<file path="src/rtl/aquatux_spi_pkg.sv">
// Shared types for the aquatux SPI master: FSM states and cpol/cpha mode encodings.
package aquatux_spi_pkg;

  typedef enum logic [1:0] {
    IDLE  = 2'd0,
    LEAD  = 2'd1,
    XFER  = 2'd2,
    TRAIL = 2'd3
  } spi_state_e;

  // Mode number is {cpol, cpha}.
  typedef enum logic [1:0] {
    MODE0 = 2'b00,
    MODE1 = 2'b01,
    MODE2 = 2'b10,
    MODE3 = 2'b11
  } spi_mode_e;

  function automatic logic mode_cpol(input spi_mode_e m);
    logic [1:0] v;
    v = m;
    return v[1];
  endfunction

  function automatic logic mode_cpha(input spi_mode_e m);
    logic [1:0] v;
    v = m;
    return v[0];
  endfunction

endpackage

</file>
<file path="src/rtl/aquatux_spi_clk_div.sv">
// Half-period tick generator: counts DIV Clk cycles, restarting whenever the FSM changes state.
module aquatux_spi_clk_div #(
  parameter int DIV = 2
) (
  input  logic clk,
  input  logic rst,
  input  logic restart,
  output logic tick,
  output logic tick_next
);

  localparam int CW = (DIV > 1) ? $clog2(DIV) : 1;
  localparam logic [CW-1:0] LAST = CW'(DIV - 1);

  logic [CW-1:0] cnt;
  logic [CW-1:0] cnt_nxt;

  assign tick      = (cnt == LAST);
  assign cnt_nxt   = (restart || tick) ? '0 : cnt + CW'(1);
  // Lookahead lets the top register its done pulse for the final half-period.
  assign tick_next = (cnt_nxt == LAST);

  // Half-period counter register
  always_ff @(posedge clk or posedge rst) begin
    if (rst) begin
      cnt <= '0;
    end else begin
      cnt <= cnt_nxt;
    end
  end

endmodule

</file>
<file path="src/rtl/aquatux_spi_master_n.sv">
// SPI master with one MOSI and N_MISO parallel MISO channels; all outputs registered
// from next-state values so they change only on Clk edges.
module aquatux_spi_master_n
  import aquatux_spi_pkg::*;
#(
  parameter int DATA_W = 16,
  parameter int N_MISO = 2,
  parameter int DIV    = 2
) (
  input  logic                     Clk,
  input  logic                     reset,
  input  logic                     start,
  input  logic                     cpol,
  input  logic                     cpha,
  input  logic [DATA_W-1:0]        tx_data,
  output logic                     busy,
  output logic                     done,
  output logic [N_MISO*DATA_W-1:0] rx_data,
  output logic                     SCLK,
  output logic                     MOSI,
  output logic                     MOSI_OE,
  input  logic [N_MISO-1:0]        MISO,
  output logic                     SS_n
);

  localparam int BW = $clog2(2 * DATA_W + 1);
  localparam logic [BW-1:0] LAST_EDGE = BW'(2 * DATA_W - 1);

  spi_state_e                state, state_nxt;
  spi_mode_e                 mode, mode_nxt;
  logic [BW-1:0]             edge_cnt, edge_cnt_nxt;
  logic [DATA_W-1:0]         tx_sh, tx_sh_nxt;
  logic [N_MISO*DATA_W-1:0]  rx_sh, rx_sh_nxt, rx_data_nxt;
  logic                      sclk_x, mosi_x, sclk_nxt, mosi_nxt, done_nxt;
  logic                      tick, tick_next, restart;

  assign restart = (state_nxt != state);

  aquatux_spi_clk_div #(.DIV(DIV)) u_clk_div (
    .clk       (Clk),
    .rst       (reset),
    .restart   (restart),
    .tick      (tick),
    .tick_next (tick_next)
  );

  // Next-state, shift registers and serial line values
  always_comb begin
    state_nxt    = state;
    mode_nxt     = mode;
    edge_cnt_nxt = edge_cnt;
    tx_sh_nxt    = tx_sh;
    rx_sh_nxt    = rx_sh;
    sclk_x       = SCLK;
    mosi_x       = MOSI;
    case (state)
      IDLE: begin
        mode_nxt = spi_mode_e'({cpol, cpha});
        if (start) begin
          state_nxt    = LEAD;
          edge_cnt_nxt = '0;
          // cpha=0 must drive the MSB as soon as SS_n falls; cpha=1 waits for the first leading edge.
          if (cpha) begin
            tx_sh_nxt = tx_data;
            mosi_x    = 1'b0;
          end else begin
            tx_sh_nxt = tx_data << 1;
            mosi_x    = tx_data[DATA_W-1];
          end
        end else begin
          state_nxt = IDLE;
        end
      end
      LEAD: begin
        if (tick) begin
          state_nxt = XFER;
        end else begin
          state_nxt = LEAD;
        end
      end
      XFER: begin
        if (tick) begin
          edge_cnt_nxt = edge_cnt + BW'(1);
          sclk_x       = ~SCLK;
          // Even edge_cnt is a leading edge; cpha selects which edge kind shifts vs samples.
          if (edge_cnt[0] != mode_cpha(mode)) begin
            mosi_x    = tx_sh[DATA_W-1];
            tx_sh_nxt = tx_sh << 1;
          end else begin
            for (int k = 0; k < N_MISO; k++) begin
              rx_sh_nxt[k*DATA_W +: DATA_W] = {rx_sh[k*DATA_W +: DATA_W-1], MISO[k]};
            end
          end
          if (edge_cnt == LAST_EDGE) begin
            state_nxt = TRAIL;
          end else begin
            state_nxt = XFER;
          end
        end else begin
          state_nxt = XFER;
        end
      end
      TRAIL: begin
        if (tick) begin
          state_nxt = IDLE;
        end else begin
          state_nxt = TRAIL;
        end
      end
      default: begin
        state_nxt = IDLE;
      end
    endcase
  end

  assign sclk_nxt    = (state_nxt == XFER) ? sclk_x : mode_cpol(mode_nxt);
  assign mosi_nxt    = (state_nxt == IDLE) ? 1'b0 : mosi_x;
  assign done_nxt    = (state_nxt == TRAIL) && tick_next;
  assign rx_data_nxt = done_nxt ? rx_sh_nxt : rx_data;

  // State and output registers
  always_ff @(posedge Clk or posedge reset) begin
    if (reset) begin
      state    <= IDLE;
      mode     <= MODE0;
      edge_cnt <= '0;
      tx_sh    <= '0;
      rx_sh    <= '0;
      rx_data  <= '0;
      SCLK     <= 1'b0;
      MOSI     <= 1'b0;
      MOSI_OE  <= 1'b0;
      SS_n     <= 1'b1;
      busy     <= 1'b0;
      done     <= 1'b0;
    end else begin
      state    <= state_nxt;
      mode     <= mode_nxt;
      edge_cnt <= edge_cnt_nxt;
      tx_sh    <= tx_sh_nxt;
      rx_sh    <= rx_sh_nxt;
      rx_data  <= rx_data_nxt;
      SCLK     <= sclk_nxt;
      MOSI     <= mosi_nxt;
      MOSI_OE  <= (state_nxt != IDLE);
      SS_n     <= (state_nxt == IDLE);
      busy     <= (state_nxt != IDLE);
      done     <= done_nxt;
    end
  end

endmodule

</file>
<file path="config.mk">
export PLATFORM = asap7
export DESIGN_NAME = aquatux_spi_master_n
export DESIGN_NICKNAME = d
export VERILOG_FILES = /design/src/rtl/aquatux_spi_pkg.sv /design/src/rtl/aquatux_spi_clk_div.sv /design/src/rtl/aquatux_spi_master_n.sv
export SDC_FILE = /design/constraint.sdc
export NUM_CORES = 1
export LEC_CHECK = 0
export ABC_AREA = 0
export CAP_MARGIN = 20
export CORE_MARGIN = 1.5
export CORE_UTILIZATION = 55
export CORNER = TC
export DETAILED_ROUTE_END_ITERATION = 7
export DONT_BUFFER_PORTS = 1
export MAX_ROUTING_LAYER = M5
export PLACE_DENSITY = 0.75
export SYNTH_ARGS = -nofsm -noshare
export SYNTH_HDL_FRONTEND = slang
export SYNTH_SLANG_ARGS = --single-unit
</file>
<file path="constraint.sdc">
# times in ps, capacitances in fF
create_clock -name Clk -period 370 [get_ports Clk]
set_input_delay 18.5 -clock Clk [delete_from_list [all_inputs] [get_ports Clk]]
set_output_delay 18.5 -clock Clk [all_outputs]
set_load 1 [all_outputs]
</file>
# == After elaboration in Yosys (flattened, before gate mapping) ==
# Index checks and enable logic that the tools add are counted.
# word_totals
reg_bits,96
inputBits,23
out_inout_bits,38
word_cells,71
# classes
n_addsub,2
eq_ne,16
mux,28
bitwise,1
n_reduce_logical,11
# ops
operator,n
32-bit 2-to-1 mux,3
16-bit 2-to-1 mux,4
16-bit case mux with 2 select lines,1
6-bit 2-to-1 mux,2
6-bit case mux with 2 select lines,1
1-bit 2-to-1 mux,11
2-bit equality test (second input constant),4
2-bit 2-to-1 mux,4
2-bit case mux with 4 select lines,1
4-bit AND reduction,2
6-bit by 1-bit adder with 6-bit output (second input constant),1
6-bit by 5-bit equality test with 1-bit output (second input constant),1
2-bit by 1-bit inequality test with 1-bit output (second input constant),3
3-bit inequality test (second input constant),2
2-bit zero test,2
2-bit inequality test (second input constant),2
2-bit nonzero test,2
3-bit by 2-bit inequality test with 1-bit output (second input constant),1
3-bit AND reduction,1
3-bit nonzero test,1
2-bit by 1-bit equality test with 1-bit output (second input constant),1
2-bit inequality test,1
1-bit case mux with 2 select lines,1
2-bit AND reduction,1
5 further kinds,5

# == Logic depth before layout (Yosys ltp) ==
# Gate-level depths: netlist of run 1.
# depth
word_depth,8
ltp_mapped,7
mapped_depth_nobuf,4

# == Hierarchy ==
# Synthesis of run 1 repeated with hierarchy kept, for this count alone.
# unflattened
hier_cells,446
hier_area_um2,66.674
# by_module_without_submodules
module,n_inst,cells_each,area_per_inst_um2,seq_area_each_um2
aquatux_spi_master_n,1,441,65.974,36.013
aquatux_spi_clk_div,1,5,0.700,0.379

# == Worst setup path after synthesis of run 1 ==
# OpenSTA, ideal clock, no wires.
# synth_timing
path_kind,reg-to-reg
startpoint,register edge_cnt[0]
endpoint,register SCLK
setup_ps,18.8
t_arrival_ps,241.6
slack_ps,109.6
stages_incl_launch_ff,5
n_path_buf,0
period_less_slack_ps,260.4
path_cell_list,DFFASRHQNx1 OR5x1 OR5x1 NAND3x1 OA21x2
# synth_via
elab_chain_len,7
word_cells_on_any_way,9
classes_between,eq/ne: 4; mux: 4; reduce/logical: 1
# synth_rtl
item,line,source
from (decl),aquatux_spi_master_n.sv:31,"logic [BW-1:0] edge_cnt, edge_cnt_nxt;"
from (signal assigned),aquatux_spi_master_n.sv:139,edge_cnt <= edge_cnt_nxt;
6-bit by 5-bit equality test with 1-bit output (*),aquatux_spi_master_n.sv:94,if (edge_cnt == LAST_EDGE) begin
1-bit 2-to-1 mux (*),aquatux_spi_master_n.sv:94,
2-bit 2-to-1 mux (*),aquatux_spi_master_n.sv:82,if (tick) begin
2-bit case mux with 4 select lines (*),aquatux_spi_master_n.sv:56,case (state)
2-bit equality test (*),aquatux_spi_master_n.sv:116,assign sclk_nxt = (state_nxt == XFER) ? sclk_x : mode_cpol(mode_nxt);
2-bit by 1-bit inequality test with 1-bit output (no source line),n/a,
2-bit AND reduction (no source line),n/a,
to (signal assigned),aquatux_spi_master_n.sv:143,SCLK <= sclk_nxt;
to (decl),aquatux_spi_master_n.sv:19,"output logic SCLK,"
# Every way passes the cells marked *; elsewhere a longest branch is shown, timed or not.
# A chain may end at the register's enable or synchronous reset.

# == Final worst setup path of run 1 ==
# layout_timing
startpoint,register state[1]
endpoint,register MOSI
# layout_via
elab_chain_len,5
word_cells_on_any_way,13
classes_between,eq/ne: 6; mux: 3; reduce/logical: 4
# layout_rtl
item,line,source
from (decl),aquatux_spi_master_n.sv:29,"spi_state_e state, state_nxt;"
from (signal assigned),aquatux_spi_master_n.sv:137,state <= state_nxt;
2-bit equality test (tied with other cells),aquatux_spi_master_n.sv:56,
2-bit case mux with 4 select lines,aquatux_spi_master_n.sv:56,
2-bit zero test,aquatux_spi_master_n.sv:117,assign mosi_nxt = (state_nxt == IDLE) ? 1'b0 : mosi_x;
3-bit by 2-bit inequality test with 1-bit output (no source line) (tied with other cells),n/a,
4-bit AND reduction (no source line),n/a,
to (signal assigned),aquatux_spi_master_n.sv:144,MOSI <= mosi_nxt;
to (decl),aquatux_spi_master_n.sv:20,"output logic MOSI,"
# Several ways; a longest one is shown, not always the timed one.

==> out/qor.csv, run 1 <==
metric,value,unit
critical path type,reg2reg,
worst slew pin tran,200,ps
hold_ws,5.64,ps
TritonCTS clock tree,built,
share of layout cells above drive strength 1,0.260,
CP peak stage delay,111,ps
DRC,0,
Critical Path Source Type,flop,
initial DRC count,231,
M3 Routed Length,618,µm
n_diodes,0,
setup-violating endpoint count in the final report,0,
status,completed,
vias in the first global route,4197,
I/O Pins,61,
CP bufs+invs,1,
DP Cell Count,603,
first-pass GRT wire length,1.99,mm
Critical Path AT,382,ps
Synth Warn #,1,
GR Overflow Total,0,
Starting Density,0.571,
fraction of registers with async set/reset,1.00,
Die Ht,14.2,µm
most frequent cells in the layout,"DFFASRHQNx1, TIEHIx1, INVx1",
Longest Clk Path Bufs,2,
worst skew pair latency,66,ps
hpwl dp,802,µm
DR top layer,M5,
Max Fclk,3030,MHz
Mapped Area,68.7,µm²
row cnt,40,
Mapped Cells,451,
total vias in the final route,4487,
post-placement worst setup slack,17.3,ps
gr usage total,0.101,
RSZ-0062 raised after global routing,false,
"Cell Count, Final, Fillers Out",660,
H-Tree Depth,3,
PD cells,5140,nW/µm²
max-cap violation count,0,
Port Buffer Count,0,
wire per inst,1.87,µm
worst setup margin,40.4,ps
VDD IR max,3.09,mV
core area,120,µm²
"flops & latches, synth",96,
M2 Routed Length,442,µm
Via density,6.80,
period utilization,0.891,
Synth Flop Type,DFFASRHQNx1,
Slew HR,0.375,
DIE WIDTH,14.2,µm
Die Footprint,201,µm²
Avg Synthesized Cell Area,0.152,µm²
Clock Sinks,96,
Multi-input gate area,26.9,µm²
Yosys cell types,29,
CP required,422,ps
pin count of the biggest net entering global routing,44,
Setup crit end kind,flop,
Layout area overhead,14.0,%
Fill cells,628,
clock skew,4.31,ps
"Clk pin slew, worst setup/hold paths",28,ps
Worst Hold Class,in2reg,
Worst Path Max Fanout,18,
crit path cell chain,"INVx2, NAND3x2, NAND2x2, OA211x2",
post-route minimum period,330,ps
post-synthesis sequential area ratio,0.530,
DR WL M4,99,µm
Final Max Slew Viols,0,
CP top delay family,flip-flops,
Final Hold Fails,0,
# Post-CTS Setup Buffers,0,
Placer Congestion,0.554,
CTS buffer count,9,
Leak,60.0,nW
CP max-delay cell,DFFASRHQNx1,
Root Driver,BUFx4,
Reg area,36.4,µm²
Routed WL,1.23,mm
layout net count,598,
placed cell areas,73.4,µm²
TritonRoute pass-1 iters,4,
Sum Neg Setup Slack,0,ps
final antenna-violating net count,0,
post-route cell area,78.3,µm²
-- per-layer routing --
metal / track usage / up-vias
M1: - / 1658
M2: 0.167 / 2511
M3: 0.158 / 264
M4: 0.0186 / 54
M5: 0.0348 / 0
M6: - / 0
M7: - / -
-- layout make-up --
| cell class | count | area share |
|---|---|---|
| sequential | 96 | 0.465 |
| multi-input combinational | 256 | 0.343 |
| tie | 96 | 0.0536 |
| timing repair buffer | 50 | 0.0490 |
| inverter | 66 | 0.0374 |
| tap | 80 | 0.0298 |
| clock buffer | 13 | 0.0184 |
| clock inverter | 3 | 0.00372 |
-- synth_stat cells (7+ instances only) --
cell type    number  area (µm²)
AND4x2           14        1.63
AO21x1           21        1.84
OA21x2            8       0.816
INVx1            65        2.84
DFFASRHQNx1      96        36.4
AO221x1          15        2.19
AOI21x1          63        7.35
AND2x2           50        4.37
OR3x1            17        1.49
BUFx3             7       0.612
BUFx2            23        1.68
AND3x1           37        3.24
-- worst paths after layout --
check,start,to,slack [ps],cells after the start
max in group asynchronous,reset,rx_sh[21]$_DFF_PP0_,237,7
min in group asynchronous,reset,SS_n$_DFF_PP1_,16,6
worst min-delay path,cpol,mode[1]$_DFF_PP0_,6,4
worst min register to register,rx_data[6]$_DFFE_PP0P_,rx_data[6]$_DFFE_PP0P_,56,1
worst max-delay path,state[1]$_DFF_PP0_,MOSI$_DFFE_PP0P_,40,4
worst max register to register,state[1]$_DFF_PP0_,MOSI$_DFFE_PP0P_,40,4
-- stage by stage --
step,util,power [W]
5_1_grt,0.652,0.000415
2_1_floorplan,-,0.000221
4_1_cts,0.651,0.000403
3_3_place_gp,0.611,0.000223
6_report,0.652,0.000402
3_5_place_dp,0.611,0.000223
-- timing repair --
| action | CTS | global route |
|---|---|---|
| endpoints found under the setup margin | 0 | 2 |
| hold endpoints to repair | 91 | 0 |
| hold buffers | 41 | 0 |
| resized for setup | 0 | 1 |
-- worst min-delay path, cell delays in order --
cell and delay, ps:
BUFx2 15, AND3x1 16, BUFx2 17, AO21x1 21
-- flip-flops by register name, summed over array words and instances, names as in the netlist --
register and cells:
mode 2, u_clk_div.tick 1, edge_cnt 6, done 1
SCLK 1, MOSI_OE 1, state 2, rx_data 32
tx_sh 16, MOSI 1, rx_sh 32, SS_n 1
-- power breakdown --
group	total [W]	leakage (nW)	switching, W	internal, W
registers	0.000197	14.9	0.00000409	0.000193
logic	0.0000276	43.0	0.0000178	0.00000978
clock network	0.000178	2.11	0.000103	0.0000743
-- cells by family after synthesis --
kind of cell | Yosys count | share of synthesized area
buffers and inverters | 98 | 0.0798
AO/OA/AOI/OAI | 118 | 0.198
other | 1 | 0.000637
flip-flops | 96 | 0.530
AND/OR/NAND/NOR | 135 | 0.184
XOR/XNOR | 3 | 0.00701
No activity file was read; power rests on OpenSTA's default activity.
==> inputs of run 2 (changes only) <==
CAP_MARGIN = default   (was 20)
CORE_ASPECT_RATIO = 1.75   (was default)
CORE_MARGIN = 1   (was 1.5)
==> run 2 against run 1 <==
Effect of this change:
- the run now ends with negative hold slack unresolved
- critical path depth grew 2
- fmax shrank 2.4%
- core utilization shrank 0.57 points
- first-iteration DRC count fell by 71%
- critical path type unchanged
==> out/qor.csv, run 2 (same netlist as run 1, synthesis figures left out) <==
metric,value,unit,change
pin count of the biggest net entering global routing,68,,was 44
post-layout util,0.646,,was 0.652
Leak,60.0,nW,about the same
Critical Path AT,386,ps,was 382 ps
period utilization,0.913,,was 0.891
DIE WIDTH,10.4,µm,was 14.2 µm
VDD IR max,1.98,mV,was 3.09 mV
most frequent cells in the layout,"DFFASRHQNx1, TIEHIx1, INVx1",,unchanged
GR Overflow Total,0,,unchanged
Die Footprint,175,µm²,was 201 µm²
Max Fclk,2960,MHz,was 3030 MHz
post-route cell area,78.8,µm²,was 78.3 µm²
Clock Sinks,96,,unchanged
Starting Density,0.563,,was 0.571
I/O Pins,61,,unchanged
post-route minimum period,338,ps,was 330 ps
Tot Pwr,0.000398,W,was 0.000402 W
PD cells,5050,nW/µm²,was 5140 nW/µm²
share of layout cells above drive strength 1,0.255,,was 0.260
# Post-CTS Setup Buffers,0,,unchanged
n_diodes,0,,unchanged
H-Tree Depth,3,,unchanged
status,"finished, violations left",,was completed
Final Max Slew Viols,0,,unchanged
hold_ws,-4.12,ps,was 5.64 ps
critical path type,reg2reg,,unchanged
most numerous cell on the critical path,BUFx2,,
Reg2Reg Depth,6,,was 4
crit path cell chain,"INVx2, NAND3x2, NAND2x2, AO32x1, BUFx2, BUFx2",,"was INVx2, NAND3x2, NAND2x2, OA211x2"
Fill cells,656,,was 628
Slew HR,0.184,,was 0.375
placed cell areas,74.3,µm²,was 73.4 µm²
"Cell Count, Final, Fillers Out",684,,was 660
wire per inst,1.67,µm,was 1.87 µm
TritonRoute pass-1 iters,4,,unchanged
Reg area,36.4,µm²,unchanged
TritonCTS clock tree,built,,unchanged
Worst Path Max Fanout,18,,unchanged
Final Hold Fails,3,,was 0
CP top delay family,flip-flops,,unchanged
gr usage total,0.109,,was 0.101
row cnt,54,,was 40
core area,122,µm²,was 120 µm²
CP required,418,ps,was 422 ps
reg2reg setup slack,32,ps,was 40 ps
CP peak stage delay,97,ps,was 111 ps
Setup crit end kind,flop,,unchanged
CTS buffer count,9,,unchanged
Die Ht,16.8,µm,was 14.2 µm
worst skew pair latency,66,ps,about the same
Via density,6.36,,was 6.80
layout net count,594,,was 598
Routed WL,1.14,mm,was 1.23 mm
R2R Path End,tx_sh[0]$_DFFE_PP0P_,,was MOSI$_DFFE_PP0P_
first-pass GRT wire length,1.95,mm,was 1.99 mm
"Clk pin slew, worst setup/hold paths",28,ps,about the same
Multi-input gate area,26.9,µm²,unchanged
worst slew pin tran,261,ps,was 200 ps
final antenna-violating net count,0,,unchanged
CP max-delay cell,DFFASRHQNx1,,unchanged
Longest Clk Path Bufs,2,,unchanged
total vias in the final route,4353,,was 4487
setup-violating endpoint count in the final report,0,,unchanged
Port Buffer Count,0,,unchanged
Layout area overhead,14.8,%,was 14.0%
reg2reg start,state[1]$_DFF_PP0_,,unchanged
vias in the first global route,4314,,was 4197
DP Cell Count,632,,was 603
max-cap violation count,0,,unchanged
hpwl dp,826,µm,was 802 µm
RSZ-0062 raised after global routing,false,,unchanged
initial DRC count,66,,was 231
DRC,0,,unchanged
Worst Hold Class,in2async,,was in2reg
Placer Congestion,0.566,,was 0.554
Root Driver,BUFx4,,unchanged
clock skew,5.89,ps,was 4.31 ps
CP bufs+invs,3,,was 1
largest registers,"rx_data x32, rx_sh x32, tx_sh x16",,unchanged
Critical Path Source Type,flop,,unchanged
Sum Neg Setup Slack,0,ps,unchanged
failing checks,negative hold slack,,
-- run 2: what timing repair did --
action                                  CTS  global route
hold buffers                             36             0
resized for setup                         0             1
hold endpoints to repair                 97             0
endpoints found under the setup margin    0             1
-- run 2: layer usage --
layer	wire, µm	vias to the layer above	GRT usage	part of all wire
M1	-	1650	-	-
M2	365	2424	0.160	0.32
M3	647	240	0.191	0.57
M4	90	39	0.0292	0.079
M5	37	0	0.0263	0.032
M6	0	0	-	0
M7	0	-	-	0
-- run 2: worst max-delay path by stage --
stage / to / cells past startpoint / slack (ps) / from
final: tx_sh[0]$_DFFE_PP0P_ / 6 / 32 / state[1]$_DFF_PP0_
after global routing: tx_sh[0]$_DFFE_PP0P_ / 6 / 18 / state[1]$_DFF_PP0_
after CTS: tx_sh[0]$_DFFE_PP0P_ / 6 / 7 / state[1]$_DFF_PP0_
after detailed placement: tx_sh[0]$_DFFE_PP0P_ / 4 / 43 / state[1]$_DFF_PP0_
after global placement: tx_sh[0]$_DFFE_PP0P_ / 4 / 51 / state[1]$_DFF_PP0_
after floorplan: SCLK$_DFFE_PP0P_ / 4 / 110 / edge_cnt[0]$_DFFE_PP0P_
-- run 2: layout make-up --
cell class              instances  share of cell area
tie cells                      96              0.0533
multi-input cells             256               0.341
inverters                      66              0.0372
well taps                     108              0.0399
clock buffers                  13              0.0183
repair buffers                 46              0.0451
clock inverters                 3             0.00370
flip-flops and latches         96               0.462
-- run 2: worst register-to-register path, stage by stage, from the launching register on --
cell and delay, ps:
DFFASRHQNx1 97, INVx2 56, NAND3x2 43, NAND2x2 50, AO32x1 40, BUFx2 19, BUFx2 16
-- run 2: report_power, final --
| group | switching [W] | internal (W) | leakage (nW) |
|---|---|---|---|
| Combinational | 0.0000171 | 0.00000886 | 43.0 |
| Clock | 0.000101 | 0.0000740 | 2.11 |
| Sequential | 0.00000414 | 0.000193 | 14.9 |
-- run 2: stage by stage --
step,hold WS [ps],worst slack [ps]
floorplan,26.4,110
global placement,26.6,51.1
detailed placement,26.8,43.0
CTS,1.39,7.43
global route,0.0497,18.2
finish,-4.12,32.3
